The PDK used here is ASAP7 with modified .lib files: the timing, capacitance and power values were changed, while the .lef, .gds and wire RC files are unchanged. All results below are for the modified .lib, and differ from what the original PDK gives.

## src/rtl/clock_pkg.sv

```systemverilog
// ----------------------------------------------------------------------------
// clock_pkg
// Definitions shared by the digital-clock blocks:
//   - state_t      : state encoding for the keypad hour-entry FSM
//   - HOUR_MAX_24  : highest legal 24h hour (packed BCD)
//   - HOUR_MAX_12  : highest legal 12h hour (packed BCD)
//   - NIBBLE_BLANK : echo nibble for a digit that has not been typed yet
//   - is_bcd()     : true when a nibble holds a decimal digit 0..9
// ----------------------------------------------------------------------------
package clock_pkg;

    typedef enum logic [2:0] {
        ST_IDLE = 3'd0,
        ST_TENS = 3'd1,
        ST_ONES = 3'd2,
        ST_APM  = 3'd3,
        ST_DONE = 3'd4
    } state_t;

    localparam logic [7:0] HOUR_MAX_24  = 8'h23;
    localparam logic [7:0] HOUR_MAX_12  = 8'h12;
    localparam logic [3:0] NIBBLE_BLANK = 4'hF;
    localparam logic [7:0] ECHO_BLANK   = {NIBBLE_BLANK, NIBBLE_BLANK};

    function automatic logic is_bcd(input logic [3:0] nib);
        return nib <= 4'd9;
    endfunction

endpackage

```

## src/rtl/bcd_hour_12to24.sv

```systemverilog
// ----------------------------------------------------------------------------
// bcd_hour_12to24
// Pure combinational validation and conversion of a two-digit BCD hour into a
// packed-BCD 24h hour. Reusable by any block that takes an hour from a keypad
// (hour entry, alarm set).
//
// Ports:
//   tens   in  4  tens digit (BCD, may be out of range)
//   ones   in  4  ones digit (BCD, may be out of range)
//   pm     in  1  1 = PM, 0 = AM (only meaningful when mode = 0)
//   mode   in  1  0 = 12h value, 1 = 24h value
//   hour24 out 8  converted hour 8'h00..8'h23 (don't-care when valid = 0)
//   valid  out 1  digits are BCD and the hour is legal for the mode
// ----------------------------------------------------------------------------
module bcd_hour_12to24
    import clock_pkg::*;
(
    input  logic [3:0] tens,
    input  logic [3:0] ones,
    input  logic       pm,
    input  logic       mode,
    output logic [7:0] hour24,
    output logic       valid
);

    logic [7:0] raw;
    assign raw = {tens, ones};

    // With both nibbles known to be 0..9, packed BCD orders exactly like the
    // decimal value, so range checks compare packed values directly.
    always_comb begin
        // NOTE: every output gets a default first so no path leaves it
        // unassigned; otherwise synthesis would infer a latch.
        hour24 = 8'h00;
        valid  = 1'b0;
        if (is_bcd(tens) && is_bcd(ones)) begin
            if (mode) begin
                valid  = (raw <= HOUR_MAX_24);
                hour24 = raw;
            end else begin
                valid = (raw != 8'h00) && (raw <= HOUR_MAX_12);
                if (raw == HOUR_MAX_12) begin
                    // 12 AM is midnight, 12 PM is noon.
                    hour24 = pm ? HOUR_MAX_12 : 8'h00;
                end else if (!pm) begin
                    hour24 = raw;
                end else if (tens == 4'd0 && ones <= 4'd7) begin
                    // 01..07 PM -> 13..19: ones + 2 stays a single digit.
                    hour24 = {4'd1, ones + 4'd2};
                end else if (tens == 4'd0) begin
                    // 08, 09 PM -> 20, 21: ones + 12 carries into the tens.
                    hour24 = {4'd2, ones - 4'd8};
                end else begin
                    // 10, 11 PM -> 22, 23.
                    hour24 = {4'd2, ones + 4'd2};
                end
            end
        end
    end

endmodule

```

## src/rtl/hour_entry_12to24.sv

```systemverilog
// ----------------------------------------------------------------------------
// hour_entry_12to24
// Keypad-side hour entry for the digital clock. Collects two BCD digits (and
// an AM/PM key in 12h mode), validates them and loads a packed-BCD 24h hour
// into the hour counter with a one-cycle Load pulse.
//
// Ports:
//   clk        in  1  system clock
//   rst_n      in  1  synchronous reset, active-low
//   Mode       in  1  0 = 12h entry, 1 = 24h entry; sampled at Start
//   Start      in  1  pulse; begin an entry
//   Cancel     in  1  pulse; abort entry
//   DigitValid in  1  pulse; Digit is valid this cycle
//   Digit      in  4  BCD digit from keypad
//   ApmValid   in  1  pulse; AM/PM key pressed
//   ApmPm      in  1  1 = PM, 0 = AM; qualified by ApmValid
//   HourOut    out 8  packed-BCD 24h hour; holds last committed value
//   Load       out 1  one-cycle pulse; HourOut is newly valid
//   Error      out 1  one-cycle pulse; entry rejected
//   Busy       out 1  high in any state except IDLE
//   EchoHour   out 8  digits typed so far; untyped nibble reads 4'hF
//   EchoPm     out 1  PM indicator during entry
//
// Optional build macro HOUR_ENTRY_TIMEOUT_EN: abort an entry with an Error
// pulse after TIMEOUT_CYCLES cycles without an accepted input. Without the
// macro no counter exists and an entry waits indefinitely.
// ----------------------------------------------------------------------------
module hour_entry_12to24
    import clock_pkg::*;
#(
    parameter logic [31:0] TIMEOUT_CYCLES = 32'd500_000_000
) (
    input  logic       clk,
    input  logic       rst_n,
    input  logic       Mode,
    input  logic       Start,
    input  logic       Cancel,
    input  logic       DigitValid,
    input  logic [3:0] Digit,
    input  logic       ApmValid,
    input  logic       ApmPm,
    output logic [7:0] HourOut,
    output logic       Load,
    output logic       Error,
    output logic       Busy,
    output logic [7:0] EchoHour,
    output logic       EchoPm
);

    state_t     state;
    logic       mode_q;     // 1 = 24h, latched at Start
    logic [3:0] tens_q;
    logic [3:0] ones_q;

    logic [7:0] conv_hour;
    logic       conv_valid;

    bcd_hour_12to24 u_conv (
        .tens   (tens_q),
        .ones   (ones_q),
        .pm     (EchoPm),
        .mode   (mode_q),
        .hour24 (conv_hour),
        .valid  (conv_valid)
    );

    assign Busy = (state != ST_IDLE);

`ifdef HOUR_ENTRY_TIMEOUT_EN
    logic [31:0] idle_cnt;
    logic        in_entry;
    logic        accepted;
    logic        timed_out;

    assign in_entry  = (state == ST_TENS) || (state == ST_ONES) || (state == ST_APM);
    assign accepted  = (((state == ST_TENS) || (state == ST_ONES)) && DigitValid)
                     || ((state == ST_APM) && ApmValid);
    assign timed_out = in_entry && !accepted && (idle_cnt == TIMEOUT_CYCLES - 32'd1);

    // Counts consecutive entry-state cycles with no accepted key.
    always_ff @(posedge clk) begin
        if (!rst_n) begin
            idle_cnt <= 32'd0;
        end else if (!in_entry || accepted) begin
            idle_cnt <= 32'd0;
        end else begin
            idle_cnt <= idle_cnt + 32'd1;
        end
    end
`else
    logic unused_timeout;
    assign unused_timeout = |TIMEOUT_CYCLES;
`endif

    always_ff @(posedge clk) begin
        if (!rst_n) begin
            state    <= ST_IDLE;
            mode_q   <= 1'b1;
            tens_q   <= 4'd0;
            ones_q   <= 4'd0;
            HourOut  <= 8'h00;
            Load     <= 1'b0;
            Error    <= 1'b0;
            EchoHour <= ECHO_BLANK;
            EchoPm   <= 1'b0;
        end else begin
            // NOTE: sequential state uses non-blocking assignments so every
            // register samples pre-edge values; defaults below make Load and
            // Error single-cycle pulses.
            Load  <= 1'b0;
            Error <= 1'b0;
            if (state != ST_IDLE && Cancel) begin
                state    <= ST_IDLE;
                EchoHour <= ECHO_BLANK;
`ifdef HOUR_ENTRY_TIMEOUT_EN
            end else if (timed_out) begin
                state    <= ST_IDLE;
                Error    <= 1'b1;
                EchoHour <= ECHO_BLANK;
`endif
            end else begin
                case (state)
                    ST_IDLE: begin
                        if (Start) begin
                            state    <= ST_TENS;
                            mode_q   <= Mode;
                            EchoHour <= ECHO_BLANK;
                            EchoPm   <= 1'b0;
                        end
                    end
                    ST_TENS: begin
                        if (DigitValid) begin
                            tens_q        <= Digit;
                            EchoHour[7:4] <= Digit;
                            state         <= ST_ONES;
                        end
                    end
                    ST_ONES: begin
                        if (DigitValid) begin
                            ones_q        <= Digit;
                            EchoHour[3:0] <= Digit;
                            state         <= mode_q ? ST_DONE : ST_APM;
                        end
                    end
                    ST_APM: begin
                        // A digit key here is ignored, even alongside AM/PM.
                        if (ApmValid) begin
                            EchoPm <= ApmPm;
                            state  <= ST_DONE;
                        end
                    end
                    ST_DONE: begin
                        if (conv_valid) begin
                            HourOut <= conv_hour;
                            Load    <= 1'b1;
                        end else begin
                            Error   <= 1'b1;
                        end
                        state <= ST_IDLE;
                    end
                    default: state <= ST_IDLE;
                endcase
            end
        end
    end

endmodule

```

## config.mk

```make
export PLATFORM = asap7
export DESIGN_NAME = hour_entry_12to24
export DESIGN_NICKNAME = d
export VERILOG_FILES = /design/src/rtl/clock_pkg.sv /design/src/rtl/bcd_hour_12to24.sv /design/src/rtl/hour_entry_12to24.sv
export SDC_FILE = /design/constraint.sdc
export NUM_CORES = 1
export LEC_CHECK = 0
export BUFFER_PORTS_ARGS = -buffer_cell BUFx3_ASAP7_75t_R
export CAP_MARGIN = 25
export CORE_MARGIN = 0.5
export CORE_UTILIZATION = 42
export CORNER = WC
export CTS_BUF_LIST = BUFx16f_ASAP7_75t_R
export CTS_CLUSTER_SIZE = 10
export DETAILED_ROUTE_END_ITERATION = 8
export PLACE_DENSITY = 0.74
export SYNTH_ARGS = -nofsm -noshare
export SYNTH_HDL_FRONTEND = slang
export SYNTH_SLANG_ARGS = --single-unit
export WC_NLDM_LIB_FILES = /design/modified/asap7sc7p5t_AO_RVT_SS_nldm_211120.lib /design/modified/asap7sc7p5t_INVBUF_RVT_SS_nldm_220122.lib /design/modified/asap7sc7p5t_OA_RVT_SS_nldm_211120.lib /design/modified/asap7sc7p5t_SIMPLE_RVT_SS_nldm_211120.lib /design/modified/asap7sc7p5t_SEQ_RVT_SS_nldm_220123.lib
```

## constraint.sdc

```tcl
# times in ps, capacitances in fF
create_clock -name clk -period 570 [get_ports clk]
set_input_delay 28.5 -clock clk [delete_from_list [all_inputs] [get_ports clk]]
set_output_delay 28.5 -clock clk [all_outputs]
set_load 1 [all_outputs]
```

## asap7_excerpts/config.mk

```make
# From asap7/config.mk (excerpt)
# A value set with ?= is a default, which the design's own settings replace.
export DONT_USE_CELLS          = *x1p*_ASAP7* *xp*_ASAP7*
export DONT_USE_CELLS          += SDF* ICG*
export MIN_ROUTING_LAYER       ?= M2
export MIN_CLK_ROUTING_LAYER   ?= M4
export MAX_ROUTING_LAYER       ?= M7
```

## asap7_excerpts/tech.lef

```lef
# From asap7/lef/asap7_tech_1x_201209.lef (excerpt)
LAYER M1
  TYPE ROUTING ;
  DIRECTION VERTICAL ;
  PITCH 0.036 ;
  WIDTH 0.018 ;
END M1
LAYER M2
  TYPE ROUTING ;
  DIRECTION HORIZONTAL ;
  WIDTH 0.018 ;
  PITCH 0.045 0.036 ;
END M2
LAYER M3
  TYPE ROUTING ;
  DIRECTION VERTICAL ;
  PITCH 0.036 ;
  WIDTH 0.018 ;
END M3
LAYER M4
  TYPE ROUTING ;
  DIRECTION HORIZONTAL ;
  PITCH 0.048 ;
  WIDTH 0.024 ;
END M4
LAYER M5
  TYPE ROUTING ;
  DIRECTION VERTICAL ;
  PITCH 0.048 ;
  WIDTH 0.024 ;
END M5
LAYER M6
  TYPE ROUTING ;
  DIRECTION HORIZONTAL ;
  PITCH 0.064 ;
  WIDTH 0.032 ;
END M6
LAYER M7
  TYPE ROUTING ;
  DIRECTION VERTICAL ;
  PITCH 0.064 ;
  WIDTH 0.032 ;
  TYPE ROUTING ;
  DIRECTION VERTICAL ;
END M7
# From asap7/lef/asap7sc7p5t_28_R_1x_220121a.lef (excerpt)
SITE asap7sc7p5t
  CLASS CORE ;
  SIZE 0.054 BY 0.270 ;
END asap7sc7p5t
```

## asap7_excerpts/setRC.tcl

```tcl
# From asap7/setRC.tcl (excerpt)
# Resistance in kohm and capacitance in fF, per um of wire. Final timing uses extracted values instead.
set_layer_rc -layer M2 -resistance 4.62311E-02 -capacitance 1.84542E-01
set_layer_rc -layer M3 -resistance 3.63251E-02 -capacitance 1.53955E-01
set_layer_rc -layer M4 -resistance 2.03083E-02 -capacitance 1.89434E-01
set_layer_rc -layer M5 -resistance 1.93005E-02 -capacitance 1.71593E-01
set_layer_rc -layer M6 -resistance 1.18619E-02 -capacitance 1.76146E-01
set_layer_rc -layer M7 -resistance 1.25311E-02 -capacitance 1.47030E-01
set_wire_rc -signal -resistance 3.23151E-02 -capacitance 1.73323E-01
set_wire_rc -clock -resistance 5.13971E-02 -capacitance 1.44549E-01
```

## asap7_excerpts/modified/cells.lib

```liberty
/* modified .lib (not the original values) */
/* An excerpt, not the whole library; the values are the modified ones that the flow read. Cells:
   for some kinds of gate, the type with the most instances after synthesis (run 1). It also covers
   part of the worst setup path after layout (run 1). Delay tables are given for some arcs of that
   path, cut to the rows and columns near its slews and loads. Where several tables fit an arc's
   edges, the slowest sets its delay; tables that set no delay on this path are left out. Further
   tables are examples, with their first few index points only. All files have the units and
   conditions of the first. Everything else is left out. */
/* /design/modified/asap7sc7p5t_AO_RVT_SS_nldm_211120.lib (modified) */
library (asap7sc7p5t_AO_RVT_SS_nldm_211120) {
  delay_model : table_lookup;
  capacitive_load_unit (1,ff);
  leakage_power_unit : "1pW";
  time_unit : "1ps";
  voltage_unit : "1V";
  input_threshold_pct_fall : 50;
  input_threshold_pct_rise : 50;
  nom_voltage : 0.63;
  output_threshold_pct_fall : 50;
  output_threshold_pct_rise : 50;
  slew_lower_threshold_pct_fall : 10;
  slew_lower_threshold_pct_rise : 10;
  slew_upper_threshold_pct_fall : 90;
  slew_upper_threshold_pct_rise : 90;
  lu_table_template (delay_template_7x7_x1) {
    variable_1 : input_net_transition;
    variable_2 : total_output_net_capacitance;
  }
  cell (AO21x1_ASAP7_75t_R) {
    area : 0.08748;
    leakage_power () {
      value : 3669.81;
    }
    pin (Y) {
      direction : output;
      function : "(A1 * A2) + (B)";
      timing () {
        related_pin : "A2";
        timing_sense : positive_unate;
        timing_type : combinational;
        cell_rise (delay_template_7x7_x1) {
          index_1 ("40, 80");
          index_2 ("0.72, 1.44");
          values ( \
            "33.0606, 38.0537", \
            "40.199, 45.2866" \
          );
        }
      }
    }
    pin (A1) {
      direction : input;
      capacitance : 0.421895;
      rise_capacitance : 0.421895;
      fall_capacitance : 0.415789;
    }
    pin (A2) {
      direction : input;
      capacitance : 0.433167;
      rise_capacitance : 0.432971;
      fall_capacitance : 0.433167;
    }
    pin (B) {
      direction : input;
      capacitance : 0.433896;
      rise_capacitance : 0.43078;
      fall_capacitance : 0.433896;
    }
  }
}
/* /design/modified/asap7sc7p5t_INVBUF_RVT_SS_nldm_220122.lib (modified) */
library (asap7sc7p5t_INVBUF_RVT_SS_nldm_211120) {
  lu_table_template (delay_template_7x7_x1) {
    variable_1 : input_net_transition;
    variable_2 : total_output_net_capacitance;
  }
  cell (BUFx2_ASAP7_75t_R) {
    area : 0.0729;
    leakage_power () {
      value : 3903.81;
    }
    pin (Y) {
      direction : output;
      function : "A";
      timing () {
        related_pin : "A";
        timing_sense : positive_unate;
        timing_type : combinational;
        cell_rise (delay_template_7x7_x1) {
          index_1 ("5, 10");
          index_2 ("1.44, 2.88");
          values ( \
            "20.502, 24.952", \
            "22.0955, 26.5655" \
          );
        }
      }
    }
    pin (A) {
      direction : input;
      capacitance : 0.47611;
      rise_capacitance : 0.47611;
      fall_capacitance : 0.475992;
    }
  }
  cell (INVx1_ASAP7_75t_R) {
    area : 0.04374;
    leakage_power () {
      value : 1683.04;
    }
    pin (Y) {
      direction : output;
      function : "!A";
      timing () {
        related_pin : "A";
        timing_sense : negative_unate;
        timing_type : combinational;
        cell_rise (delay_template_7x7_x1) {
          index_1 ("5, 10, 20");
          index_2 ("0.72, 1.44, 2.88");
          values ( \
            "8.64435, 12.7223, 20.7745", \
            "10.1838, 14.2898, 22.3513", \
            "13.2327, 17.4251, 25.5046" \
          );
        }
      }
    }
    pin (A) {
      direction : input;
      capacitance : 0.630855;
      rise_capacitance : 0.630855;
      fall_capacitance : 0.630142;
    }
  }
}
/* /design/modified/asap7sc7p5t_OA_RVT_SS_nldm_211120.lib (modified) */
library (asap7sc7p5t_OA_RVT_SS_nldm_211120) {
  lu_table_template (delay_template_7x7_x1) {
    variable_1 : input_net_transition;
    variable_2 : total_output_net_capacitance;
  }
  power_lut_template (power_template_7x7_x1) {
    variable_1 : input_transition_time;
    variable_2 : total_output_net_capacitance;
  }
  cell (OA211x2_ASAP7_75t_R) {
    area : 0.11664;
    leakage_power () {
      value : 3322.19;
    }
    pin (Y) {
      direction : output;
      function : "(A1 * B * C) + (A2 * B * C)";
      timing () {
        related_pin : "B";
        timing_sense : positive_unate;
        timing_type : combinational;
        when : "(A1 * !A2 * C)";
        cell_rise (delay_template_7x7_x1) {
          index_1 ("5, 10, 20, 40");
          index_2 ("1.44, 2.88");
          values ( \
            "48.5757, 56.6947", \
            "50.3238, 58.4767", \
            "53.6269, 61.7716", \
            "60.1061, 68.2257" \
          );
        }
      }
      internal_power () {
        related_pin : "C";
        when : "(!A1 * A2 * B)";
        rise_power (power_template_7x7_x1) {
          index_1 ("5, 10");
          index_2 ("1.44, 2.88, 5.76");
          values ( \
            "0.132668, 0.136144, 0.141088", \
            "0.132044, 0.135531, 0.14052" \
          );
        }
      }
    }
    pin (A1) {
      direction : input;
      capacitance : 0.49777;
      rise_capacitance : 0.495059;
      fall_capacitance : 0.49777;
    }
    pin (A2) {
      direction : input;
      capacitance : 0.529543;
      rise_capacitance : 0.529543;
      fall_capacitance : 0.529048;
    }
    pin (B) {
      direction : input;
      capacitance : 0.401436;
      rise_capacitance : 0.401436;
      fall_capacitance : 0.395929;
    }
    pin (C) {
      direction : input;
      capacitance : 0.412672;
      rise_capacitance : 0.412672;
      fall_capacitance : 0.405096;
    }
  }
}
/* /design/modified/asap7sc7p5t_SIMPLE_RVT_SS_nldm_211120.lib (modified) */
library (asap7sc7p5t_SIMPLE_RVT_SS_nldm_211120) {
  lu_table_template (delay_template_7x7_x1) {
    variable_1 : input_net_transition;
    variable_2 : total_output_net_capacitance;
  }
  power_lut_template (power_template_7x7_x1) {
    variable_1 : input_transition_time;
    variable_2 : total_output_net_capacitance;
  }
  cell (AND3x1_ASAP7_75t_R) {
    area : 0.08748;
    leakage_power () {
      value : 1884.75;
    }
    pin (Y) {
      direction : output;
      function : "(A * B * C)";
    }
    pin (A) {
      direction : input;
      capacitance : 0.471854;
      rise_capacitance : 0.47046;
      fall_capacitance : 0.471854;
    }
    pin (B) {
      direction : input;
      capacitance : 0.439574;
      rise_capacitance : 0.439574;
      fall_capacitance : 0.431706;
    }
    pin (C) {
      direction : input;
      capacitance : 0.438895;
      rise_capacitance : 0.438895;
      fall_capacitance : 0.429506;
    }
  }
  cell (AND4x1_ASAP7_75t_R) {
    area : 0.10206;
    pin (Y) {
      direction : output;
      function : "(A * B * C * D)";
      timing () {
        related_pin : "B";
        timing_sense : positive_unate;
        timing_type : combinational;
        cell_rise (delay_template_7x7_x1) {
          index_1 ("40, 80, 160, 320");
          index_2 ("2.88, 5.76, 11.52");
          values ( \
            "80.7675, 104.45, 149.459", \
            "91.3339, 115.191, 160.411", \
            "107.005, 131.261, 177.1", \
            "131.084, 155.82, 201.62" \
          );
        }
      }
    }
    pin (A) {
      direction : input;
      capacitance : 0.475632;
      rise_capacitance : 0.475067;
      fall_capacitance : 0.475632;
    }
    pin (B) {
      direction : input;
      capacitance : 0.439409;
      rise_capacitance : 0.439409;
      fall_capacitance : 0.431834;
    }
    pin (C) {
      direction : input;
      capacitance : 0.436286;
      rise_capacitance : 0.436286;
      fall_capacitance : 0.427392;
    }
    pin (D) {
      direction : input;
      capacitance : 0.452774;
      rise_capacitance : 0.452774;
      fall_capacitance : 0.44273;
    }
  }
  cell (AND5x2_ASAP7_75t_R) {
    area : 0.2916;
    pin (Y) {
      direction : output;
      function : "(A * B * C * D * E)";
      timing () {
        related_pin : "E";
        timing_sense : positive_unate;
        timing_type : combinational;
        cell_rise (delay_template_7x7_x1) {
          index_1 ("20, 40, 80, 160");
          index_2 ("5.76, 11.52");
          values ( \
            "93.5654, 118.616", \
            "98.2946, 123.28", \
            "105.768, 130.906", \
            "116.479, 141.95" \
          );
        }
      }
    }
    pin (A) {
      direction : input;
      capacitance : 0.8005;
      rise_capacitance : 0.798278;
      fall_capacitance : 0.8005;
    }
    pin (B) {
      direction : input;
      capacitance : 0.761189;
      rise_capacitance : 0.761189;
      fall_capacitance : 0.734635;
    }
    pin (C) {
      direction : input;
      capacitance : 0.784591;
      rise_capacitance : 0.784591;
      fall_capacitance : 0.757491;
    }
    pin (D) {
      direction : input;
      capacitance : 0.758507;
      rise_capacitance : 0.758507;
      fall_capacitance : 0.725118;
    }
    pin (E) {
      direction : input;
      capacitance : 0.74654;
      rise_capacitance : 0.74654;
      fall_capacitance : 0.713968;
    }
  }
  cell (NAND2x1_ASAP7_75t_R) {
    area : 0.08748;
    leakage_power () {
      value : 2723.13;
    }
    pin (Y) {
      direction : output;
      function : "(!A) + (!B)";
      timing () {
        related_pin : "A";
        timing_sense : negative_unate;
        timing_type : combinational;
        cell_rise (delay_template_7x7_x1) {
          index_1 ("5, 10, 20");
          index_2 ("0.72, 1.44, 2.88");
          values ( \
            "10.5673, 13.9181, 20.4784", \
            "11.7281, 15.1076, 21.6952", \
            "14.2255, 17.5846, 24.1723" \
          );
        }
      }
      internal_power () {
        related_pin : "B";
        rise_power (power_template_7x7_x1) {
          index_1 ("5, 10, 20");
          index_2 ("0.72, 1.44, 2.88");
          values ( \
            "0.178059, 0.183629, 0.18768", \
            "0.170746, 0.17772, 0.18255", \
            "0.165068, 0.168829, 0.175871" \
          );
        }
      }
    }
    pin (A) {
      direction : input;
      capacitance : 0.795413;
      rise_capacitance : 0.795413;
      fall_capacitance : 0.767481;
    }
    pin (B) {
      direction : input;
      capacitance : 0.795022;
      rise_capacitance : 0.794943;
      fall_capacitance : 0.795022;
    }
  }
  cell (NOR2x1_ASAP7_75t_R) {
    area : 0.08748;
    leakage_power () {
      value : 2772.69;
    }
    pin (Y) {
      direction : output;
      function : "(!A * !B)";
      timing () {
        related_pin : "A";
        timing_sense : negative_unate;
        timing_type : combinational;
        cell_rise (delay_template_7x7_x1) {
          index_1 ("5, 10");
          index_2 ("0.72, 1.44");
          values ( \
            "16.1759, 21.57", \
            "18.0691, 23.5032" \
          );
        }
      }
    }
    pin (A) {
      direction : input;
      capacitance : 1.03423;
      rise_capacitance : 1.0044;
      fall_capacitance : 1.03423;
    }
    pin (B) {
      direction : input;
      capacitance : 1.05122;
      rise_capacitance : 1.05122;
      fall_capacitance : 1.04932;
    }
  }
  cell (OR3x1_ASAP7_75t_R) {
    area : 0.08748;
    leakage_power () {
      value : 1706.47;
    }
    pin (Y) {
      direction : output;
      function : "(A) + (B) + (C)";
      timing () {
        related_pin : "A";
        timing_sense : positive_unate;
        timing_type : combinational;
        cell_rise (delay_template_7x7_x1) {
          index_1 ("5, 10");
          index_2 ("0.72, 1.44");
          values ( \
            "16.9407, 21.2324", \
            "18.4765, 22.7893" \
          );
        }
      }
    }
    pin (A) {
      direction : input;
      capacitance : 0.439343;
      rise_capacitance : 0.439343;
      fall_capacitance : 0.438751;
    }
    pin (B) {
      direction : input;
      capacitance : 0.408722;
      rise_capacitance : 0.403447;
      fall_capacitance : 0.408722;
    }
    pin (C) {
      direction : input;
      capacitance : 0.409139;
      rise_capacitance : 0.401992;
      fall_capacitance : 0.409139;
    }
  }
  cell (XNOR2x2_ASAP7_75t_R) {
    area : 0.16038;
    leakage_power () {
      value : 6723.92;
    }
    pin (Y) {
      direction : output;
      function : "(A * B) + (!A * !B)";
      timing () {
        related_pin : "A";
        timing_sense : positive_unate;
        timing_type : combinational;
        when : "B";
        cell_rise (delay_template_7x7_x1) {
          index_1 ("5, 10");
          index_2 ("1.44, 2.88, 5.76");
          values ( \
            "35.4485, 41.9905, 53.294", \
            "36.9196, 43.464, 54.7686" \
          );
        }
      }
    }
    pin (A) {
      direction : input;
      capacitance : 0.902191;
      rise_capacitance : 0.901377;
      fall_capacitance : 0.902191;
    }
    pin (B) {
      direction : input;
      capacitance : 0.858791;
      rise_capacitance : 0.858791;
      fall_capacitance : 0.773648;
    }
  }
}
/* /design/modified/asap7sc7p5t_SEQ_RVT_SS_nldm_220123.lib (modified) */
library (asap7sc7p5t_SEQ_RVT_SS_nldm_220123) {
  lu_table_template (delay_template_7x7) {
    variable_1 : input_net_transition;
    variable_2 : total_output_net_capacitance;
  }
  power_lut_template (passive_power_template_7x1) {
    variable_1 : input_transition_time;
  }
  cell (DFFHQNx1_ASAP7_75t_R) {
    area : 0.2916;
    leakage_power () {
      value : 6831.68;
    }
    pin (QN) {
      direction : output;
      function : "IQN";
      timing () {
        related_pin : "CLK";
        timing_sense : non_unate;
        timing_type : rising_edge;
        cell_rise (delay_template_7x7) {
          index_1 ("5, 10, 20");
          index_2 ("5.76, 11.52");
          values ( \
            "80.4153, 108.155", \
            "81.7323, 109.474", \
            "84.4179, 112.154" \
          );
        }
      }
    }
    pin (CLK) {
      direction : input;
      capacitance : 0.451104;
      rise_capacitance : 0.451033;
      fall_capacitance : 0.451104;
      internal_power () {
        when : "(!D * !QN)";
        fall_power (passive_power_template_7x1) {
          index_1 ("5, 10, 20");
          values ( \
            "0.406172, 0.404279, 0.400592" \
          );
        }
      }
    }
    pin (D) {
      direction : input;
      capacitance : 0.529973;
      rise_capacitance : 0.529973;
      fall_capacitance : 0.523844;
    }
    ff (IQN,IQNN) {
      clocked_on : "CLK";
      next_state : "!D";
    }
  }
}
```

Results with the modified .lib:
The excerpt's cells in the synthesized netlist (run 1)
{"cell_type": "DFFHQNx1", "count": 31, "area_um2": 9.040}
{"cell_type": "INVx1", "count": 30, "area_um2": 1.312}
{"cell_type": "NAND2x1", "count": 24, "area_um2": 2.100}
{"cell_type": "AO21x1", "count": 20, "area_um2": 1.750}
{"cell_type": "BUFx2", "count": 20, "area_um2": 1.458}
{"cell_type": "OA211x2", "count": 17, "area_um2": 1.983}
{"cell_type": "OR3x1", "count": 12, "area_um2": 1.050}
{"cell_type": "AND3x1", "count": 8, "area_um2": 0.700}
{"cell_type": "AND4x1", "count": 7, "area_um2": 0.714}
{"cell_type": "NOR2x1", "count": 5, "area_um2": 0.437}
{"cell_type": "AND5x2", "count": 1, "area_um2": 0.292}
{"cell_type": "XNOR2x2", "count": 1, "area_um2": 0.160}
{"cell_type": "other types (17)", "count": 48, "area_um2": 5.336}
{"cell_type": "total", "count": 224, "area_um2": 26.331}

Worst setup path after layout (run 1), arc by arc
Extracted parasitics: loads include the wires, and delays are computed at the effective capacitance, not at the whole load.
{"block": "layout_path_start", "path_type": "reg-to-reg", "launch_clk_at_ps": 45.0}
{"cell_type": "DFFHQNx1", "pins": "CLK to QN", "edges": "rise to rise", "wire_delay_in_ps": 0.0, "in_slew_ps": 11.2, "load_cap_fF": 10.94, "cell_delay_ps": 106.6}
{"cell_type": "AND4x1", "pins": "B to Y", "edges": "rise to rise", "wire_delay_in_ps": 0.8, "in_slew_ps": 127.6, "load_cap_fF": 3.01, "cell_delay_ps": 101.5}
{"cell_type": "AND5x2", "pins": "E to Y", "edges": "rise to rise", "wire_delay_in_ps": 0.5, "in_slew_ps": 69.1, "load_cap_fF": 3.71, "cell_delay_ps": 94.7}
{"cell_type": "AO21x1", "pins": "A2 to Y", "edges": "rise to rise", "wire_delay_in_ps": 0.2, "in_slew_ps": 49.8, "load_cap_fF": 0.53, "cell_delay_ps": 33.5}
{"cell_type": "OA211x2", "pins": "B to Y", "edges": "rise to rise", "wire_delay_in_ps": 0.0, "in_slew_ps": 14.8, "load_cap_fF": 0.62, "cell_delay_ps": 47.2}
{"block": "layout_capture", "arrival_ps": 430.0, "required_time_ps": 598.8, "slack_ps": 168.7}

Results with the modified .lib:
==> results.py, run 1 <==
metrics = {
    "outcome": {
        "outcome": "complete, no violations",
    },
    "power": {
        "comb_power_share_pct": 16.4,
        "netSwitchingFraction_pct": 26.9,
        "p_leak_nw": 819,
        "peakVddDrop_uv": 1620,
        "power.share.clock_pct": 43.7,
        "p_seq_share_pct": 39.9,
        "p_int_mw": 0.0968,
        "cellPowerDensity_nw_per_um2": 4420,
        "switching_power_mw": 0.0359,
    },
    "detailed_routing": {
        "route.m4.wl_um": 45,
        "route.m3.wl_um": 217,
        "vias": 1897,
        "wl_per_cell_um": 1.56,
        "wl_m2_um": 188,
        "drtIter0Drc": 35,
        "vias_per_cell": 6.43,
        "drc": 0,
        "first_pass_iters": 3,
        "drt-total-wl_um": 461,
        "final_antenna_net_count": 0,
    },
    "synth": {
        "netlist_instances": 224,
        "yosysTopAreaCell": "DFFHQNx1",
        "synth_fa_ha_area_share_pct": 0,
        "synthTopCellsByArea": "DFFHQNx1 (34%), NAND2x1 (8.0%), OA211x2 (7.5%), AO21x1 (6.6%), BUFx2 (5.5%)",
        "synth_seq_area_share_pct": 34.3,
        "yosysUniqueCellTypes": 29,
        "synthesis.area_um2": 26.3,
        "synth_warnings": 1,
        "synth_top_cell_area_share_pct": 34.3,
        "synth_xor_area_share_pct": 0.609,
        "synth-simple-area-share_pct": 29.4,
        "synth-seq-cells": 31,
        "syn_avg_cell_area_um2": 0.118,
        "synth_fp_nets": 236,
        "synth_compound_area_share_pct": 21.8,
        "synth_comb_area_leader": "simple AND/OR/NAND/NOR gates",
    },
    "floorplan": {
        "initial_core_util_pct": 42.9,
        "core_um2": 61.3,
        "die_y_um": 8.92,
        "rows": 29,
        "ios": 32,
        "fp.dieW_um": 8.92,
        "die-area_um2": 79.5,
    },
    "cells_and_area": {
        "regArea_um2": 9.04,
        "multi_input_area_um2": 13.6,
        "mostFrequentLayoutCells": "DFFHQNx1 (31), INVx1 (31), BUFx3 (31), NAND2x1 (24), AO21x1 (20)",
        "instances_no_fill": 295,
        "antennaDiodeCount": 0,
        "nets": 249,
        "fillers": 316,
        "areaGrowthSynthToFinish_pct": 14.9,
        "layout-drive-gt1-share_pct": 33.3,
    },
    "place": {
        "place_inst": 288,
        "dpl.hpwl_um": 340,
        "gp_congestion": 0.524,
        "io_buffers": 31,
    },
    "clock_tree": {
        "cts_tree": "done",
        "postCtsHoldBufs": 0,
        "clock_sinks": 31,
        "clkTransAtPathRegs_ps": 12,
        "clock_latency_ps": 46,
        "htreeDepth": 2,
        "cts_made_buffers": 5,
        "post_cts_resized": 0,
        "cts_max_path_buffers": 2,
        "cts_root_buf": "BUFx16f",
        "cts_setup_buffers": 0,
    },
    "min_path": {
        "min_from": "Mode",
        "min_path_type": "input port to flop",
    },
    "setup_path": {
        "crit_required_ps": 599,
        "regToRegStartpoint": "state[1]",
        "crit_path_start_kind": "flop",
        "critPathLaunch": "state[1]",
        "critPathCaptureType": "flop",
        "path_class": "flop to flop",
        "crit_arrival_ps": 430,
        "crit_fanout": 18,
    },
    "sta": {
        "fin_crit_sh_pct": 70.4,
        "hold_viol": 0,
        "worst_pin_slew_ps": 128,
        "fin_skew_ps": 3.44,
        "timing.slew.headroom_pct": 60.1,
        "max_freq_mhz": 2490,
        "grt_setup_unrepaired": "false",
        "period_minus_slack_ps": 401,
        "tns_ps": 0,
        "setup_violations": 0,
        "drv_slew": 0,
    },
    "global_routing": {
        "grt_use_total_pct": 7.69,
        "grt_pass1_wl_um": 762,
        "first_global_vias": 1773,
        "grt_max_degree": 23,
        "grt-ovfl-total": 0,
    },
    "run": {
        "maxCapViolations": 0,
    },
}
==> path summary, 6_finish.rpt <==
| check | end | slack [ps] | cells past startpoint |
|---|---|---|---|
| min reg2reg | HourOut[7] | 75 | 2 |
| min | mode_q | 33 | 4 |
| max | HourOut[4] | 169 | 4 |
| max reg2reg | HourOut[4] | 169 | 4 |
==> Yosys cell counts <==
library cell / n
DFFHQNx1: 31
INVx1: 30
NAND2x1: 24
AO21x1: 20
BUFx2: 20
OA211x2: 17
OR3x1: 12
OR4x1: 9
AND3x1: 8
OA21x2: 8
AND4x1: 7
AND2x2: 5
NOR2x1: 5
OAI21x1: 5
AO32x1: 4
AND4x2: 3
AND3x2: 2
BUFx3: 2
BUFx6f: 2
AND5x2: 1
AO22x1: 1
BUFx12f: 1
INVx2: 1
INVx5: 1
NAND2x2: 1
NAND3x1: 1
OR2x4: 1
OR4x2: 1
XNOR2x2: 1
==> flip-flops by register name, indices dropped and copies added, names as in the netlist <==
name	count
EchoPm	1
Load	1
state	3
EchoHour	8
mode_q	1
Error	1
tens_q	4
ones_q	4
HourOut	8
==> power groups by stage <==
stage / Sequential, mW / Combinational (mW) / Clock [mW]
3_3_place_gp: 0.0541 / 0.0216 / 0
6_report: 0.0533 / 0.0219 / 0.0584
4_1_cts: 0.0533 / 0.0218 / 0.0591
3_5_place_dp: 0.0541 / 0.0217 / 0
2_1_floorplan: 0.0517 / 0.0213 / 0
5_1_grt: 0.0534 / 0.0231 / 0.0609
==> metal layers <==
layer  share of wire, %  track usage [%]  vias up
M6                    0                0        0
M3                   47             14.8      109
M1                    -                -      786
M5                  2.2             2.74        0
M4                  9.8             2.47       15
M7                    0                0        -
M2                   41             17.4      987
==> area by class of cell <==
class / instances / area share [%]
repair buffers: 31 / 8.96
clock buffers: 5 / 5.30
clock inverters: 2 / 0.337
multi-input cells: 136 / 45.1
flip-flops and latches: 31 / 29.9
inverters: 32 / 4.87
well taps: 58 / 5.59
==> cell families after synthesis <==
group / Yosys count
flip-flops: 31
XOR/XNOR: 1
buffers and inverters: 57
AO/OA/AOI/OAI: 55
AND/OR/NAND/NOR: 80
==> metrics by stage <==
step | power (mW) | setup slack [ps] | cell area [µm²] | hold WS, ps | util [%]
2_1_floorplan | 0.0730 | 208 | 26.3 | 65.4 | -
3_3_place_gp | 0.0757 | 177 | 28.5 | 74.5 | 46.6
5_1_grt | 0.137 | 159 | 30.3 | 35.5 | 49.3
6_report | 0.134 | 169 | 30.3 | 33.0 | 49.3
3_5_place_dp | 0.0758 | 171 | 28.5 | 75.3 | 46.6
4_1_cts | 0.134 | 172 | 30.3 | 33.8 | 49.3
==> critical path, cell delays in order, from the launching register on <==
cell      delay, ps
DFFHQNx1        107
AND4x1          102
AND5x2           95
AO21x1           33
OA211x2          47
(Power assumes the default switching activity.)
==> inputs of run 2 (changes only) <==
==> constraint.sdc (replaced) <==
# times in ps, capacitances in fF
create_clock -name clk -period 400 [get_ports clk]
set_input_delay 20 -clock clk [delete_from_list [all_inputs] [get_ports clk]]
set_output_delay 20 -clock clk [all_outputs]
set_load 1 [all_outputs]
Results with the modified .lib:
==> run 2 against run 1 <==
Compared with the run above:
- cell count rose by 2.7%
- global-route usage rose by 0.19 points
- utilization rose by 1.1 points
- via count rose by 3.4%
- first-iteration DRC count rose by 29%
- total power rose by 46%
- combinational power rose by 59%
- fmax rose by 9.3%
- non-clock buffer count rose by 7
==> results.py, run 2 (synthesis gave the netlist of run 1 again) <==
metrics = {
    "detailed_routing": {
        "wl_per_cell_um": 1.58,
        "route.m4.wl_um": 55,
        "vias": 1962,
        "drtIter0Drc": 45,
        "first_pass_iters": 2,
        "wl_m2_um": 189,
        "route.m3.wl_um": 224,
        "drc": 0,
        "final_antenna_net_count": 0,
        "drt-total-wl_um": 478,
        "vias_per_cell": 6.48,
    },
    "global_routing": {
        "grt-ovfl-total": 0,
        "first_global_vias": 1773,
        "grt_pass1_wl_um": 760,
        "grt_max_degree": 23,
        "grt_use_total_pct": 7.87,
    },
    "sta": {
        "max_freq_mhz": 2720,
        "drv_slew": 0,
        "hold_viol": 0,
        "timing.slew.headroom_pct": 63.5,
        "grt_setup_unrepaired": "false",
        "tns_ps": 0,
        "fin_skew_ps": 2.82,
        "period_minus_slack_ps": 367,
        "fin_hold_ws_ps": 25.8,
        "fin_crit_sh_pct": 91.8,
        "worst_pin_slew_ps": 117,
        "setup_violations": 0,
    },
    "floorplan": {
        "ios": 32,
        "die-area_um2": 79.5,
        "fp.dieW_um": 8.92,
        "rows": 29,
        "core_um2": 61.3,
        "die_y_um": 8.92,
        "initial_core_util_pct": 42.9,
    },
    "cells_and_area": {
        "layout-drive-gt1-share_pct": 35.5,
        "reg.largest.list": "EchoHour (8), HourOut (8)",
        "antennaDiodeCount": 0,
        "regArea_um2": 9.04,
        "areaGrowthSynthToFinish_pct": 17.5,
        "nets": 256,
        "multi_input_area_um2": 13.6,
        "final_common_cell": "BUFx3",
        "mostFrequentLayoutCells": "BUFx3 (38), DFFHQNx1 (31), INVx1 (31), NAND2x1 (24), AO21x1 (20)",
        "fillers": 328,
    },
    "power": {
        "cellPowerDensity_nw_per_um2": 6310,
        "comb_power_share_pct": 17.9,
        "switching_power_mw": 0.0545,
        "power.share.clock_pct": 44.5,
        "p_seq_share_pct": 37.6,
        "p_int_mw": 0.140,
        "netSwitchingFraction_pct": 27.9,
        "peakVddDrop_uv": 2000,
        "p_leak_nw": 852,
    },
    "clock_tree": {
        "htreeDepth": 2,
        "cts_root_buf": "BUFx16f",
        "cts_tree": "done",
        "postCtsHoldBufs": 0,
        "cts_setup_buffers": 0,
        "clock_sinks": 31,
        "cts_made_buffers": 5,
        "post_cts_resized": 0,
        "clkTransAtPathRegs_ps": 12,
        "cts_max_path_buffers": 2,
        "clock_latency_ps": 46,
    },
    "setup_path": {
        "crit_slowest_cell": "OA211x2",
        "max_stage_delay_ps": 94,
        "crit_family": "compound AO/OA/AOI/OAI gates",
        "crit_path_start_kind": "flop",
        "crit_fanout": 7,
        "path_class": "flop to flop",
        "crit_chain": "INVx5 > OR4x1 > OA211x2 > AO21x1 > OA211x2",
        "crit_required_ps": 438,
        "path_common_cell": "OA211x2",
        "path_buf_inv": 1,
        "critPathCaptureType": "flop",
        "crit_arrival_ps": 405,
        "rrSetupSlack_ps": 33,
    },
    "run": {
        "maxCapViolations": 0,
    },
    "min_path": {
        "min_path_type": "input port to flop",
    },
    "outcome": {
        "outcome": "complete, no violations",
    },
    "place": {
        "io_buffers": 31,
        "gp_congestion": 0.540,
        "dpl.hpwl_um": 347,
    },
}
run 2: changes by cell type in the layout (fill, tap and decap cells not counted):
cell and delta:
INVx3 +1, BUFx3 +7
run 2: final timing paths:
check / from / to / depth (start not counted)
setup / recovery: mode_q / HourOut[0] / 5
hold / removal: Mode / mode_q / 4
setup reg to reg: mode_q / HourOut[0] / 5
hold reg to reg: HourOut[7] / HourOut[7] / 2
run 2: worst min-delay path: stages:
cell and delay [ps]:
BUFx3 18, INVx1 9, NAND2x1 8, AO21x1 28
run 2: metal layers:
layer | global-route usage (%) | up-vias | part of all wire, %
M5 | 2.36 | 0 | 1.9
M2 | 17.6 | 1009 | 40
M3 | 15.0 | 138 | 47
M1 | - | 801 | -
M4 | 3.42 | 14 | 12
M6 | 0 | 0 | 0
M7 | 0 | - | 0
run 2: final cells by class:
| class | count | area share [%] |
|---|---|---|
| timing repair buffer | 38 | 10.7 |
| inverter | 32 | 4.76 |
| clock inverter | 3 | 0.566 |
| tap | 58 | 5.47 |
| multi-input combinational | 136 | 44.1 |
| sequential | 31 | 29.2 |
| clock buffer | 5 | 5.18 |
run 2: through the flow:
stage / setup slack, ps / cell area [µm²] / instances / util, % / power, mW
final: 32.7 / 30.9 / 303 / 50.5 / 0.195
after global routing: 22.7 / 30.9 / 303 / 50.5 / 0.201
after CTS: 32.6 / 30.9 / 303 / 50.5 / 0.196
after detailed placement: 35.7 / 29.2 / 295 / 47.6 / 0.109
after global placement: 45.2 / 29.2 / 295 / 47.6 / 0.109
after floorplan: 37.7 / 26.3 / 224 / - / 0.104
run 2: power groups by stage:
stage / sequential, mW / combinational, mW / clock (mW)
after floorplan: 0.0736 / 0.0301 / 0
after global placement: 0.0747 / 0.0345 / 0
after detailed placement: 0.0748 / 0.0345 / 0
after CTS: 0.0735 / 0.0347 / 0.0874
after global routing: 0.0737 / 0.0366 / 0.0906
final: 0.0735 / 0.0349 / 0.0869
==> inputs of run 3 (changes only) <==
--- a/config.mk
+++ b/config.mk
@@ -14,6 +14,7 @@
 export CTS_CLUSTER_SIZE = 10
 export DETAILED_ROUTE_END_ITERATION = 8
 export PLACE_DENSITY = 0.74
+export RECOVER_POWER = 100
 export SYNTH_ARGS = -nofsm -noshare
 export SYNTH_HDL_FRONTEND = slang
 export SYNTH_SLANG_ARGS = --single-unit
Results with the modified .lib:
==> run 3 against run 2 <==
Compared with the run above:
- register-to-register slack worse by 3 ps
- sequential cell count did not move
- first-iteration DRC count increased by 11%
- largest power group unchanged
- total power is 0.34% lower
- cell area decreased by 1.1%
- count of clock-buffer cells in the layout stayed put
- critical path type unchanged
- combinational power down 2%
- utilization is 0.55 points lower
- global-route usage stayed put
- die area unchanged
- non-clock buffer count is the same
==> results.py, run 3 (synthesis gave the netlist of run 1 again) <==
metrics = {
    "outcome": {
        "outcome": "complete, no violations",
    },
    "floorplan": {
        "ios": 32,
        "rows": 29,
        "die_y_um": 8.92,
        "die-area_um2": 79.5,
        "initial_core_util_pct": 42.9,
        "fp.dieW_um": 8.92,
        "core_um2": 61.3,
    },
    "power": {
        "cellPowerDensity_nw_per_um2": 6360,
        "comb_power_share_pct": 17.6,
        "switching_power_mw": 0.0543,
        "p_leak_nw": 809,
        "finalPower_mw": 0.195,
        "netSwitchingFraction_pct": 27.9,
        "peakVddDrop_uv": 1990,
        "power.share.clock_pct": 44.6,
        "p_seq_share_pct": 37.7,
        "p_int_mw": 0.139,
    },
    "global_routing": {
        "grt_pass1_wl_um": 760,
        "grt-ovfl-total": 0,
        "first_global_vias": 1773,
        "grt_max_degree": 23,
        "grt_use_total_pct": 7.87,
    },
    "detailed_routing": {
        "drc": 0,
        "wl_m2_um": 189,
        "drtIter0Drc": 50,
        "vias_per_cell": 6.51,
        "drt-total-wl_um": 477,
        "vias": 1973,
        "wl_per_cell_um": 1.57,
        "final_antenna_net_count": 0,
        "maxUsedRoutingLayer": "M5",
        "route.m3.wl_um": 223,
        "route.m4.wl_um": 54,
        "first_pass_iters": 3,
    },
    "clock_tree": {
        "cts_tree": "done",
        "cts_root_buf": "BUFx16f",
        "clkTransAtPathRegs_ps": 12,
        "post_cts_resized": 0,
        "cts_made_buffers": 5,
        "clock_latency_ps": 46,
        "htreeDepth": 2,
        "postCtsHoldBufs": 0,
        "cts_max_path_buffers": 2,
        "cts_setup_buffers": 0,
        "clock_sinks": 31,
    },
    "setup_path": {
        "critPathCaptureType": "flop",
        "path_buf_inv": 0,
        "regToRegStartpoint": "tens_q[1]",
        "crit_fanout": 6,
        "crit_chain": "AND3x1 > AND3x1 > OAI21x1 > OA211x2 > AO22x1",
        "crit_family": "simple AND/OR/NAND/NOR gates",
        "path_class": "flop to flop",
        "crit_arrival_ps": 410,
        "crit_slowest_cell": "AND3x1",
        "max_stage_delay_ps": 82,
        "critPathLaunch": "tens_q[1]",
        "crit_required_ps": 439,
        "crit_path_start_kind": "flop",
        "path_common_cell": "AND3x1",
    },
    "sta": {
        "max_freq_mhz": 2700,
        "grt_setup_unrepaired": "false",
        "fin_skew_ps": 2.81,
        "fin_crit_sh_pct": 92.6,
        "worst_pin_slew_ps": 118,
        "hold_viol": 0,
        "drv_slew": 0,
        "tns_ps": 0,
        "period_minus_slack_ps": 370,
        "final.setup.worst_slack_ps": 29.7,
        "timing.slew.headroom_pct": 63.3,
        "setup_violations": 0,
    },
    "cells_and_area": {
        "regArea_um2": 9.04,
        "reg.largest.list": "EchoHour (8), HourOut (8)",
        "final_area_um2": 30.6,
        "areaGrowthSynthToFinish_pct": 16.2,
        "layout-drive-gt1-share_pct": 35.1,
        "multi_input_area_um2": 13.6,
        "fin_util_pct": 49.9,
        "fillers": 339,
        "antennaDiodeCount": 0,
        "mostFrequentLayoutCells": "DFFHQNx1 (31), INVx1 (31), NAND2x1 (24), BUFx2 (22), AO21x1 (20)",
        "nets": 256,
    },
    "place": {
        "place_area_um2": 29.2,
        "post-place-ws_ps": 35.7,
        "gp_congestion": 0.540,
        "io_buffers": 31,
        "dpl.hpwl_um": 347,
    },
    "min_path": {
        "min_from": "Mode",
        "min_path_type": "input port to flop",
    },
    "run": {
        "maxCapViolations": 0,
    },
}
run 3: cell count changes in the layout (fill, tap and decap cells not counted):
cell,change
BUFx3,-22
AND3x2,-1
AND3x1,+1
BUFx2,+22
run 3: final cells by class:
cell class,instances,area share (%)
multi-input cells,136,44.5
flip-flops and latches,31,29.5
repair buffers,38,9.81
well taps,58,5.53
clock buffers,5,5.24
inverters,32,4.81
clock inverters,3,0.572
run 3: layer usage:
layer | GRT usage, % | vias up
M3 | 15.0 | 130
M6 | 0 | 0
M4 | 3.42 | 16
M7 | 0 | -
M2 | 17.6 | 1026
M5 | 2.36 | 0
M1 | - | 801
run 3: through the flow:
| step | hold WS [ps] | instances |
|---|---|---|
| 4_1_cts | 26.4 | 303 |
| 2_1_floorplan | 56.9 | 224 |
| 3_3_place_gp | 74.4 | 295 |
| 5_1_grt | 27.6 | 303 |
| 6_report | 26.0 | 303 |
| 3_5_place_dp | 74.0 | 295 |
run 3: path summary, 6_finish.rpt:
kind                endpoint  slack [ps]  depth (start not counted)
setup / recovery  HourOut[2]          30                          5
setup reg to reg  HourOut[2]          30                          5
hold reg to reg   HourOut[7]          75                          2
hold / removal        mode_q          26                          4
run 3: worst reg2reg max path, stage delays in order (launching register included):
cell,delay [ps]
DFFHQNx1,70
AND3x1,71
AND3x1,82
OAI21x1,27
OA211x2,74
AO22x1,40
run 3: power groups by stage:
stage          Sequential (mW)  Combinational (mW)  Clock [mW]
2_1_floorplan           0.0736              0.0301           0
3_3_place_gp            0.0747              0.0345           0
3_5_place_dp            0.0748              0.0345           0
4_1_cts                 0.0735              0.0347      0.0874
5_1_grt                 0.0737              0.0360      0.0906
6_report                0.0735              0.0343      0.0869
